===== src/rtl/dmem_arbiter.sv =====
// dmem_arbiter: shares the single-port data memory between the cpu MEM stage and an ext loader/debug port
// Ports: CLK/RST (async active-low); cpu_*/ext_* request, grant, stall and read-return channels;
//   ext_lock holds ext ownership across a burst; mem_* drive the synchronous-read memory;
//   addr_err pulses the cycle after a granted out-of-range access.
// Optional: define DMEM_ARB_AGE_EN to let ext win a contested cycle after MAX_WAIT denied cycles.
module dmem_arbiter #(
  parameter int DMEM_SIZE = 1024,
  parameter int AW = 10,
  parameter int MAX_WAIT = 4
) (
  input  logic          CLK,
  input  logic          RST,
  input  logic          cpu_req,
  input  logic          cpu_we,
  input  logic [31:0]   cpu_addr,
  input  logic [31:0]   cpu_wdata,
  output logic          cpu_gnt,
  output logic          cpu_stall,
  output logic          cpu_rvalid,
  output logic [31:0]   cpu_rdata,
  input  logic          ext_req,
  input  logic          ext_we,
  input  logic [31:0]   ext_addr,
  input  logic [31:0]   ext_wdata,
  output logic          ext_gnt,
  output logic          ext_rvalid,
  output logic [31:0]   ext_rdata,
  input  logic          ext_lock,
  output logic          mem_en,
  output logic          mem_we,
  output logic [AW-1:0] mem_addr,
  output logic [31:0]   mem_wdata,
  input  logic [31:0]   mem_rdata,
  output logic          addr_err
);
  localparam logic [0:0] ARB = 1'b0, LOCK = 1'b1;
  localparam logic [31:0] SIZE = DMEM_SIZE;
  logic [0:0] state;
  logic age_win, any_gnt, in_range, rd_oor;
  logic [31:0] sel_addr, rdata, cpu_hold, ext_hold;
`ifdef DMEM_ARB_AGE_EN
  localparam int CW = $clog2(MAX_WAIT + 1);
  localparam logic [CW-1:0] MW = CW'(MAX_WAIT);
  logic [CW-1:0] wait_cnt;
  always_ff @(posedge CLK or negedge RST)
    if (!RST) wait_cnt <= '0;
    else wait_cnt <= (ext_req & ~ext_gnt) ? (wait_cnt == MW ? wait_cnt : wait_cnt + CW'(1)) : '0;
  assign age_win = (state == ARB) & (wait_cnt == MW);
`else
  // strict cpu priority; the comparison is constant-false and only keeps MAX_WAIT referenced
  assign age_win = MAX_WAIT < 0;
`endif
  assign ext_gnt = ext_req & ((state == LOCK) | ~cpu_req | age_win);
  assign cpu_gnt = cpu_req & (state == ARB) & ~(ext_req & age_win);
  assign cpu_stall = cpu_req & ~cpu_gnt;
  assign any_gnt = cpu_gnt | ext_gnt;
  assign sel_addr = ext_gnt ? ext_addr : cpu_addr;
  assign in_range = {2'b00, sel_addr[31:2]} < SIZE;
  assign mem_en = any_gnt & in_range;
  assign mem_we = mem_en & (ext_gnt ? ext_we : cpu_we);
  assign mem_addr = any_gnt ? sel_addr[AW+1:2] : '0;
  assign mem_wdata = ext_gnt ? ext_wdata : (cpu_gnt ? cpu_wdata : '0);
  // an out-of-range load never reached the memory, so it returns zero instead of stale mem_rdata
  assign rdata = rd_oor ? '0 : mem_rdata;
  assign cpu_rdata = cpu_rvalid ? rdata : cpu_hold;
  assign ext_rdata = ext_rvalid ? rdata : ext_hold;
  always_ff @(posedge CLK or negedge RST)
    if (!RST) begin
      state <= ARB;
      cpu_rvalid <= 1'b0;
      ext_rvalid <= 1'b0;
      rd_oor <= 1'b0;
      addr_err <= 1'b0;
      cpu_hold <= '0;
      ext_hold <= '0;
    end else begin
      state <= (state == ARB) ? ((ext_gnt & ext_lock) ? LOCK : ARB) : (ext_lock ? LOCK : ARB);
      cpu_rvalid <= cpu_gnt & ~cpu_we;
      ext_rvalid <= ext_gnt & ~ext_we;
      rd_oor <= ~in_range;
      addr_err <= any_gnt & ~in_range;
      if (cpu_rvalid) cpu_hold <= rdata;
      if (ext_rvalid) ext_hold <= rdata;
    end
endmodule


===== config.mk =====
export PLATFORM = asap7
export DESIGN_NAME = dmem_arbiter
export DESIGN_NICKNAME = d
export VERILOG_FILES = /design/src/rtl/dmem_arbiter.sv
export SDC_FILE = /design/constraint.sdc
export NUM_CORES = 1
export LEC_CHECK = 0
export BUFFER_PORTS_ARGS = -buffer_cell BUFx4_ASAP7_75t_R
export CAP_MARGIN = 0
export CORE_AREA = 1 1 13.2 13.4
export CORNER = TC
export CTS_CLUSTER_DIAMETER = 50
export DETAILED_ROUTE_END_ITERATION = 10
export DIE_AREA = 0 0 14.2 14.4
export PLACE_DENSITY = 0.68
export SKIP_LAST_GASP = 1
export SLEW_MARGIN = 20
export SYNTH_ARGS = -nofsm -noshare
export SYNTH_HDL_FRONTEND = slang
export SYNTH_SLANG_ARGS = --single-unit

===== constraint.sdc =====
# times in ps, capacitances in fF
create_clock -name CLK -period 650 [get_ports CLK]
set_input_delay 32.5 -clock CLK [delete_from_list [all_inputs] [get_ports CLK]]
set_output_delay 32.5 -clock CLK [all_outputs]
set_load 1 [all_outputs]

[Word level (Yosys, flattened, before mapping)]
Index checks and enable logic that the tools add are counted.
Storage, ports and cells
  register bits after elaboration: 69
Cells by class
  mux-type cells: 11
  order comparisons: 1
  bitwise operators: 17
Operators by type and width (number)
  $mux W32: 6
  $lt A30 B11 Y1 const B: 1
  $mux W10: 1
  $and A1 B1 Y1: 9
  $not A1 Y1: 6
  $mux W1: 4
  $or A1 B1 Y1: 2

[Depth between registers and ports, before layout]
Gate-level depths: netlist (run 1).
  depth after elaboration: 7
  gate-level depth with buffers: 6
  gate-level depth less buffers: 5

[Worst setup path before layout (run 1)]
OpenSTA, ideal clock, no wires.
  path kind: register to output
  start point: register state
  end point: output mem_en
  slack: 407.2 ps
  cell stages (with the launch flop): 6
  arrival: 210.3 ps
  data required time: 617.5 ps
  cell sequence: DFFASRHQNx1 > NAND2x2 > INVx4 > OR3x1 > NOR3x2 > OA22x2
Between the ends
  elaborated cells between the ends (all ways): 8
RTL lines
  from (decl): RTL line 38  | logic [0:0] state;
  from (signal assigned): RTL line 77  | state <= (state == ARB) ? ((ext_gnt & ext_lock) ? LOCK : ARB) : (ext_lock ? LOCK : ARB);
  $not A1 Y1
  $and A1 B1 Y1: RTL line 54  | assign cpu_gnt = cpu_req & (state == ARB) & ~(ext_req & age_win);
  via cpu_gnt: RTL line 17  | output logic cpu_gnt,
  $or A1 B1 Y1: RTL line 56  | assign any_gnt = cpu_gnt | ext_gnt;
  $and A1 B1 Y1: RTL line 59  | assign mem_en = any_gnt & in_range;
  to (decl): RTL line 29  | output logic mem_en,
The timed path passes the listed nets, and every way through them passes these cells.

[Final worst setup path (run 1)]
  start point: register rd_oor
  end point: output ext_rdata[16]
Between the ends
  cells in the longest elaborated chain, start to end: 2
RTL lines
  from (decl): RTL line 39  | logic age_win, any_gnt, in_range, rd_oor;
  from (signal assigned): RTL line 80  | rd_oor <= ~in_range;
  $mux W32: RTL line 64  | assign rdata = rd_oor ? '0 : mem_rdata;
  $mux W32
  to (decl): RTL line 27  | output logic [31:0] ext_rdata,
Every way passes these cells.

==> metrics.yaml, run 1 <==
clockRootBuffer: "BUFx4"
worst_r2r_startpoint: "rd_oor"
timing.critical_path.arrival_ps: 387
tritoncts.num_buffers: 9
gr-total-overflow: 0
cts_max_path_buffers: 2
detailedRoute.firstPassIterationCount: 3
final_period_minus_worst_setup_slack_ps: 419
clock_latency_on_the_worst_skew_pair_ps: 63
utilization_pct: 58.0
initial_utilization_pct: 34.5
dr.max_layer_used: "M5"
synthDistinctLibCells: 22
route.antenna.remaining_nets: 0
timing.final.max_slew_violations: 0
die_area_um2: 204
grt_start_max_net_pins: 70
synth-seq-area-share_pct: 51.4
r2r_slack_ps: 334
routed-wl-m4_um: 322
vias: 5243
core.rowCount: 45
worstPathCellList: "BUFx3, AND3x1, AO21x1, BUFx4"
cp.required_ps: 618
core_area_um2: 148
slowest_delay_ps: 148
setup_bufs_post_cts: 0
drc: 0
timing.final.crit_share_pct: 64.5
p_per_area_nw_per_um2: 2760
first_pass_grt_wire_length_um: 2660
worst_r2r_path_depth: 3
synthesis.area_um2: 50.9
h_tree_depth: 3
viasPerCell: 6.55
placement.io_buffers: 276
regToRegEndpoint: "ext_hold[16]"
hold_viol_final: 0
run_status: "finished, final reports clean"
wl_um: 1770
m3_length_um: 817
wire_per_inst_um: 2.21
die_outline_width_um: 14.2
path_max_fanout: 34
layout.cells.most_common: "BUFx4"
leakagePower_nw: 79.1
gp_congestion: 0.628
total_power_w: 0.000236
cts-resized-gates: 0
hold_class: "in2async"
globalRouteTotalUtil_pct: 10.4
pin_count: 281
area.growth.synth_to_final_pct: 68.2
most-common-layout-cells: "285 x BUFx4, 70 x INVx1, 69 x DFFASRHQNx1, 69 x TIEHIx1"
layout_fillers: 775
cap_violations: 0
final.setup.tns_ps: 0
rsz_0062_raised_after_global_routing: "false"
postSynthRegisterBits: 69
nets: 873
drtIter0Drc: 113
synth.avg_cell_area_um2: 0.138
critPathCaptureType: "primary output"
die_height_um: 14.4
wl_m2_um: 527
numClockSinks: 69
startpoint_type: "register"
peak_supply_drop_uv: 739
tightestPinTransition_ps: 227
skew_ps: 3.99
postSynthCellCount: 369
timing.final.setup_violations: 0
detailedPlacementHpwl_um: 1380
first_global_vias: 5196
layout_cell_share_with_drive_strength_beyond_1_pct: 44.1
postCtsHoldBufs: 6
critical_path_class: "reg2out"
yosys_warnings: 1
path_clk_slew_ps: 22
fmaxAchievable_mhz: 2390
n_antenna_cell: 0
tritoncts_clock_tree: "built"
critical-path-slowest-cell: "DFFASRHQNx1"
least_setup_slack_across_all_paths_after_layout_ps: 231
place_ws_ps: 303
timing.slew.headroom_pct: 29.1
[cells in the mapped netlist, drive strengths merged]
master	instances	area [µm²]
OR3	1	0.0875
INV	71	3.15
AND2	2	0.233
NOR3	2	0.452
OR5	4	0.467
AND3	66	5.77
DFFASRHQN	69	26.2
OR4	6	0.612
OA21	2	0.204
BUF	32	2.42
NOR2	2	0.175
AO21	66	5.77
OA22	1	0.146
TIEHI	1	0.0437
NAND2	1	0.146
AOI211	1	0.175
AO32	42	4.90
[kinds of logic (layout without fill, tap and decap cells)]
family,count (synthesis),after routing,synth area share (%)
simple gates,84,84,15.6
compound gates,112,112,22.0
other cells,1,69,0.0859
buf+inv,103,376,10.9
flops,69,69,51.4
[registers in the layout, indices dropped and copies added (netlist names)]
register    cells
ext_hold       32
state           1
ext_rvalid      1
rd_oor          1
cpu_rvalid      1
addr_err        1
cpu_hold       32
[final cells by class]
class | instances | area (µm²) | area share, %
inverter | 71 | 3.15 | 3.68
sequential | 69 | 26.2 | 30.5
tap | 90 | 2.62 | 3.06
tie | 69 | 3.02 | 3.52
clock inverter | 1 | 0.0875 | 0.102
timing repair buffer | 290 | 29.5 | 34.5
multi-input combinational | 196 | 19.1 | 22.4
clock buffer | 14 | 1.91 | 2.23
[metal layers]
metal  global-route usage, %  vias up
M6                         0        0
M4                      8.79      140
M1                         -     1900
M2                      19.4     2734
M5                      4.57        0
M7                         0        -
M3                      19.2      469
[metrics by stage]
step	hold slack (ps)	std cells	instance area, µm²
after floorplan	11.3	437	53.9
after global placement	53.6	775	82.6
after detailed placement	54.5	775	82.6
after CTS	5.45	796	85.0
after global routing	1.76	800	85.6
final	3.85	800	85.6
[critical path: cells and delay by family, from the launching register on]
kind	cells	cell delay (ps)
flops	1	148
buf+inv	2	105
simple gates	1	38
compound gates	1	21
[how the worst max path moves through the flow]
| stage | startpoint | to | depth (start not counted) |
|---|---|---|---|
| 6_report | rd_oor | ext_rdata[16] | 4 |
| 5_1_grt | rd_oor | ext_rdata[30] | 4 |
| 4_1_cts | rd_oor | cpu_rdata[27] | 4 |
| 3_5_place_dp | rd_oor | ext_rdata[16] | 4 |
| 3_3_place_gp | rd_oor | cpu_rdata[27] | 4 |
| 2_1_floorplan | state | mem_en | 5 |
[report_power, final]
group	total, W	switching (W)	internal, W
sequential	0.0000695	0.000000178	0.0000693
clock	0.0000998	0.0000435	0.0000563
combinational	0.0000671	0.0000263	0.0000408
total	0.000236	0.0000699	0.000166
Note: power is estimated with default switching activity, not from simulation.
==> run 2, diff against run 1 <==
clock period = 400 ps   (was 650 ps; I/O delays follow)
==> metrics.yaml, run 2 (same netlist as run 1, synthesis figures left out) <==
viasPerCell: 6.43
leakagePower_nw: 80.6
timing.critical_path.arrival_ps: 315
number_of_buffers_and_inverters_on_the_critical_path: 2
wl_um: 1790
gp_congestion: 0.614
clock_latency_on_the_worst_skew_pair_ps: 61
skew_ps: 2.78
h_tree_depth: 3
startpoint_type: "register"
layout_fillers: 775
peak_supply_drop_uv: 1370
grt_start_max_net_pins: 70
globalRouteTotalUtil_pct: 10.5
route.antenna.remaining_nets: 0
layout_cell_share_with_drive_strength_beyond_1_pct: 46.9
fmaxAchievable_mhz: 2990
detailedRoute.firstPassIterationCount: 4
die_height_um: 14.4
timing.slew.headroom_pct: 36.5
area.growth.synth_to_final_pct: 72.4
critical-path-slowest-cell: "DFFASRHQNx1"
place_ws_ps: 141
total_power_w: 0.000368
most-common-layout-cells: "285 x BUFx4, 70 x INVx1, 69 x DFFASRHQNx1, 69 x TIEHIx1"
core_area_um2: 148
timing.final.max_slew_violations: 0
placement.io_buffers: 276
final_period_minus_worst_setup_slack_ps: 335
rsz_0062_raised_after_global_routing: "false"
least_setup_slack_across_all_paths_after_layout_ps: 65.1
cts_max_path_buffers: 2
vias: 5386
tritoncts_clock_tree: "built"
final.setup.tns_ps: 0
gr-total-overflow: 0
core.rowCount: 45
dp_cells: 779
layout.cells.most_common: "BUFx4"
placedInstanceArea_um2: 83.0
top_regs: "cpu_hold x32, ext_hold x32"
drc: 0
detailedPlacementHpwl_um: 1400
routed-wl-m4_um: 336
path_clk_slew_ps: 21
cap_violations: 0
clockRootBuffer: "BUFx4"
tightestPinTransition_ps: 203
timing.final.setup_violations: 0
p_per_area_nw_per_um2: 4190
first_pass_grt_wire_length_um: 2690
setup_bufs_post_cts: 0
cp.required_ps: 380
critical_path.top_delay_family: "flip-flops"
worstPathCellList: "BUFx6f, AND3x1, AO21x1, BUFx4"
pin_count: 281
numClockSinks: 69
n_antenna_cell: 0
m3_length_um: 841
run_status: "finished, final reports clean"
post_layout_nonfiller_instances: 837
critical_path_class: "reg2out"
die_outline_width_um: 14.2
initial_utilization_pct: 34.5
hold_viol_final: 0
wire_per_inst_um: 2.14
final_instance_area_um2: 87.8
slowest_delay_ps: 111
path_max_fanout: 34
nets: 909
hold_class: "in2async"
critPathCaptureType: "primary output"
die_area_um2: 204
wl_m2_um: 510
first_global_vias: 5284
drtIter0Drc: 93
tritoncts.num_buffers: 9
timing.final.crit_share_pct: 83.7
run 2: path summary, 6_finish.rpt:
| kind | depth (start not counted) | endpoint | slack, ps | startpoint |
|---|---|---|---|---|
| setup / recovery | 4 | cpu_rdata[27] | 65 | rd_oor |
| hold / removal | 3 | cpu_hold[8] | 6 | RST |
| setup reg to reg | 3 | cpu_hold[23] | 155 | rd_oor |
| hold reg to reg | 2 | cpu_hold[20] | 68 | cpu_hold[20] |
| max in group asynchronous | 3 | ext_hold[23] | 331 | RST |
| min in group CLK | 4 | cpu_rvalid | 7 | cpu_we |
run 2: worst reg2reg max path: stages (launching register included):
cell,delay (ps)
DFFASRHQNx1,111
BUFx6f,50
AND3x1,43
AO21x1,21
run 2: stage by stage:
stage	utilization [%]	hold WS [ps]
floorplan	-	-1.16
global placement	56.2	41.3
detailed placement	56.2	41.4
CTS	59.1	0.174
global route	59.5	3.32
finish	59.5	5.57
run 2: routing by layer:
layer / up-vias / share of wire [%] / track usage (%)
M7: - / 0 / 0
M6: 0 / 0 / 0
M5: 0 / 5.6 / 4.02
M4: 132 / 19 / 8.94
M3: 528 / 47 / 20.1
M2: 2753 / 29 / 19.1
M1: 1973 / - / -
run 2: timing repair:
action / in CTS / in global routing
hold buffers: 35 / 7
setup endpoints to repair: 0 / 0
gates resized for setup: 0 / 0
endpoints found under the hold margin: 110 / 11
run 2: power by group:
group	switching (W)	internal (W)	leakage [nW]
clock network	0.0000673	0.0000733	2.03
registers	0.000000515	0.000113	9.82
logic	0.0000440	0.0000699	68.8
run 2: area by class of cell:
| class | instances | area, µm² | share of cell area (%) |
|---|---|---|---|
| multi-input combinational | 196 | 19.1 | 21.8 |
| tap | 90 | 2.62 | 2.99 |
| timing repair buffer | 326 | 32.0 | 36.4 |
| tie | 69 | 3.02 | 3.44 |
| sequential | 69 | 26.2 | 29.8 |
| inverter | 71 | 3.15 | 3.59 |
| clock buffer | 16 | 1.69 | 1.93 |
==> run 3, diff against run 2 <==
clock period = 312 ps   (was 400 ps; I/O delays follow)
==> metrics.yaml, run 3 (same netlist as run 1, synthesis figures left out) <==
run_status: "finished, violations left"
failed_checks: "negative hold slack, negative setup slack"
hold_class: "in2async"
pin_count: 281
critPathCaptureType: "primary output"
numClockSinks: 69
gr-total-overflow: 0
peak_supply_drop_uv: 1760
first_pass_grt_wire_length_um: 2730
clock_power_share_pct: 36.3
p_per_area_nw_per_um2: 5240
global_route.usage.m2_pct: 19.3
nets: 917
worst_r2r_startpoint: "rd_oor"
most-common-layout-cells: "285 x BUFx4, 70 x INVx1, 69 x DFFASRHQNx1, 69 x TIEHIx1"
timing.critical_path.arrival_ps: 298
grt_max_usage_layer: "M3"
skew_ps: 3.32
power.internal_w: 0.000320
vias: 5381
clock_latency_on_the_worst_skew_pair_ps: 62
detailedPlacementHpwl_um: 1380
tightestPinTransition_ps: 208
post_layout_nonfiller_instances: 843
startpoint_type: "register"
crit_path_start: "rd_oor"
globalRouteTotalUtil_pct: 10.6
first_global_vias: 5466
die_height_um: 14.4
layout.cells.most_common: "BUFx4"
h_tree_depth: 3
least_setup_slack_across_all_paths_after_layout_ps: -1.22
hold_viol_final: 2
viasPerCell: 6.38
die_outline_width_um: 14.2
leakagePower_nw: 81.4
timing.slew.headroom_pct: 34.8
layout_cell_share_with_drive_strength_beyond_1_pct: 47.3
initial_utilization_pct: 34.5
timing.final.setup_violations: 5
use_m3_pct: 20.2
path_clk_slew_ps: 20
layout_fillers: 772
grt_start_max_net_pins: 69
grtUsagem4_pct: 8.88
die_area_um2: 204
clockRootBuffer: "BUFx4"
drtIter0Drc: 97
net-switching-power_w: 0.000143
final_period_minus_worst_setup_slack_ps: 313
dp_cells: 779
timing.final.max_slew_violations: 0
detailedRoute.firstPassIterationCount: 4
core_area_um2: 148
top_regs: "cpu_hold x32, ext_hold x32"
register_area_um2: 26.2
placement.io_buffers: 276
wire_per_inst_um: 2.12
power.share.combinational_pct: 32.3
sequentialPowerShare_pct: 31.4
multi_input_combinational_cell_area_um2: 19.2
drc: 0
tritoncts_clock_tree: "built"
route.antenna.remaining_nets: 0
final_instance_area_um2: 88.3
n_antenna_cell: 0
netSwitchingFraction_pct: 30.9
tritoncts.num_buffers: 9
cts_max_path_buffers: 2
worst_hold_slack_ps: -1.89
fmaxAchievable_mhz: 3190
cp.required_ps: 296
area.growth.synth_to_final_pct: 73.4
critical_path_class: "reg2out"
gp_congestion: 0.628
core.rowCount: 45
cap_violations: 0
placedInstanceArea_um2: 83.0
path_max_fanout: 64
wl_um: 1790
timing.final.crit_share_pct: 100
utilization_pct: 59.8
[run 3: cell count changes in the layout (fill, tap and decap cells not counted), sizes merged]
cell / previous run / this run
INV: 71 / 72
BUF: 342 / 347
[run 3: final timing paths]
check / cells after the start / slack, ps / to
worst max-delay path: 4 / -1 / ext_rdata[30]
worst min-delay path: 3 / -2 / cpu_hold[3]
worst max register to register: 3 / 85 / ext_hold[26]
worst min register to register: 2 / 68 / cpu_hold[16]
max in group asynchronous: 4 / 236 / ext_hold[3]
min in group CLK: 4 / 11 / state
[run 3: power by group through the flow]
stage                     sequential (W)  combinational [W]  clock, W
after floorplan                 0.000150          0.0000437         0
after detailed placement        0.000150           0.000138         0
final                           0.000145           0.000150  0.000168
after CTS                       0.000145           0.000147  0.000172
after global routing            0.000145           0.000156  0.000180
after global placement          0.000150           0.000137         0
[run 3: area by class of cell]
class / instances / area share [%]
multi-input cells: 196 / 21.7
clock inverters: 1 / 0.0826
tie cells: 69 / 3.42
repair buffers: 334 / 37.0
well taps: 90 / 2.97
clock buffers: 13 / 1.63
flip-flops and latches: 69 / 29.6
inverters: 71 / 3.57
[run 3: through the flow]
| stage | total power, W | hold WS (ps) | setup slack, ps | setup TNS (ps) |
|---|---|---|---|---|
| global route | 0.000481 | 0.883 | -1.35 | -2.51 |
| finish | 0.000463 | -1.89 | -1.22 | -3.96 |
| floorplan | 0.000194 | -5.56 | 86.1 | 0 |
| CTS | 0.000465 | 8.02 | 2.47 | 0 |
| detailed placement | 0.000287 | 37.1 | 67.4 | 0 |
| global placement | 0.000286 | 37.0 | 69.5 | 0 |
[run 3: worst max-delay path: stages (launching register included)]
cell and delay (ps):
DFFASRHQNx1 62, BUFx6f 30, AND3x1 40, AO21x1 26, BUFx4 28
[run 3: repair_timing]
item                                   CTS  global route
hold buffers                            44             0
setup endpoints to repair                0            45
resized for setup                        0             1
setup buffers                            0             6
endpoints found under the hold margin  137             0
[run 3: layer usage]
metal	part of all wire, %	wire length [µm]	up-vias
M1	-	-	1987
M2	29	518	2762
M3	47	840	492
M4	18	327	140
M5	5.5	98	0
M6	0	0	0
M7	0	0	-
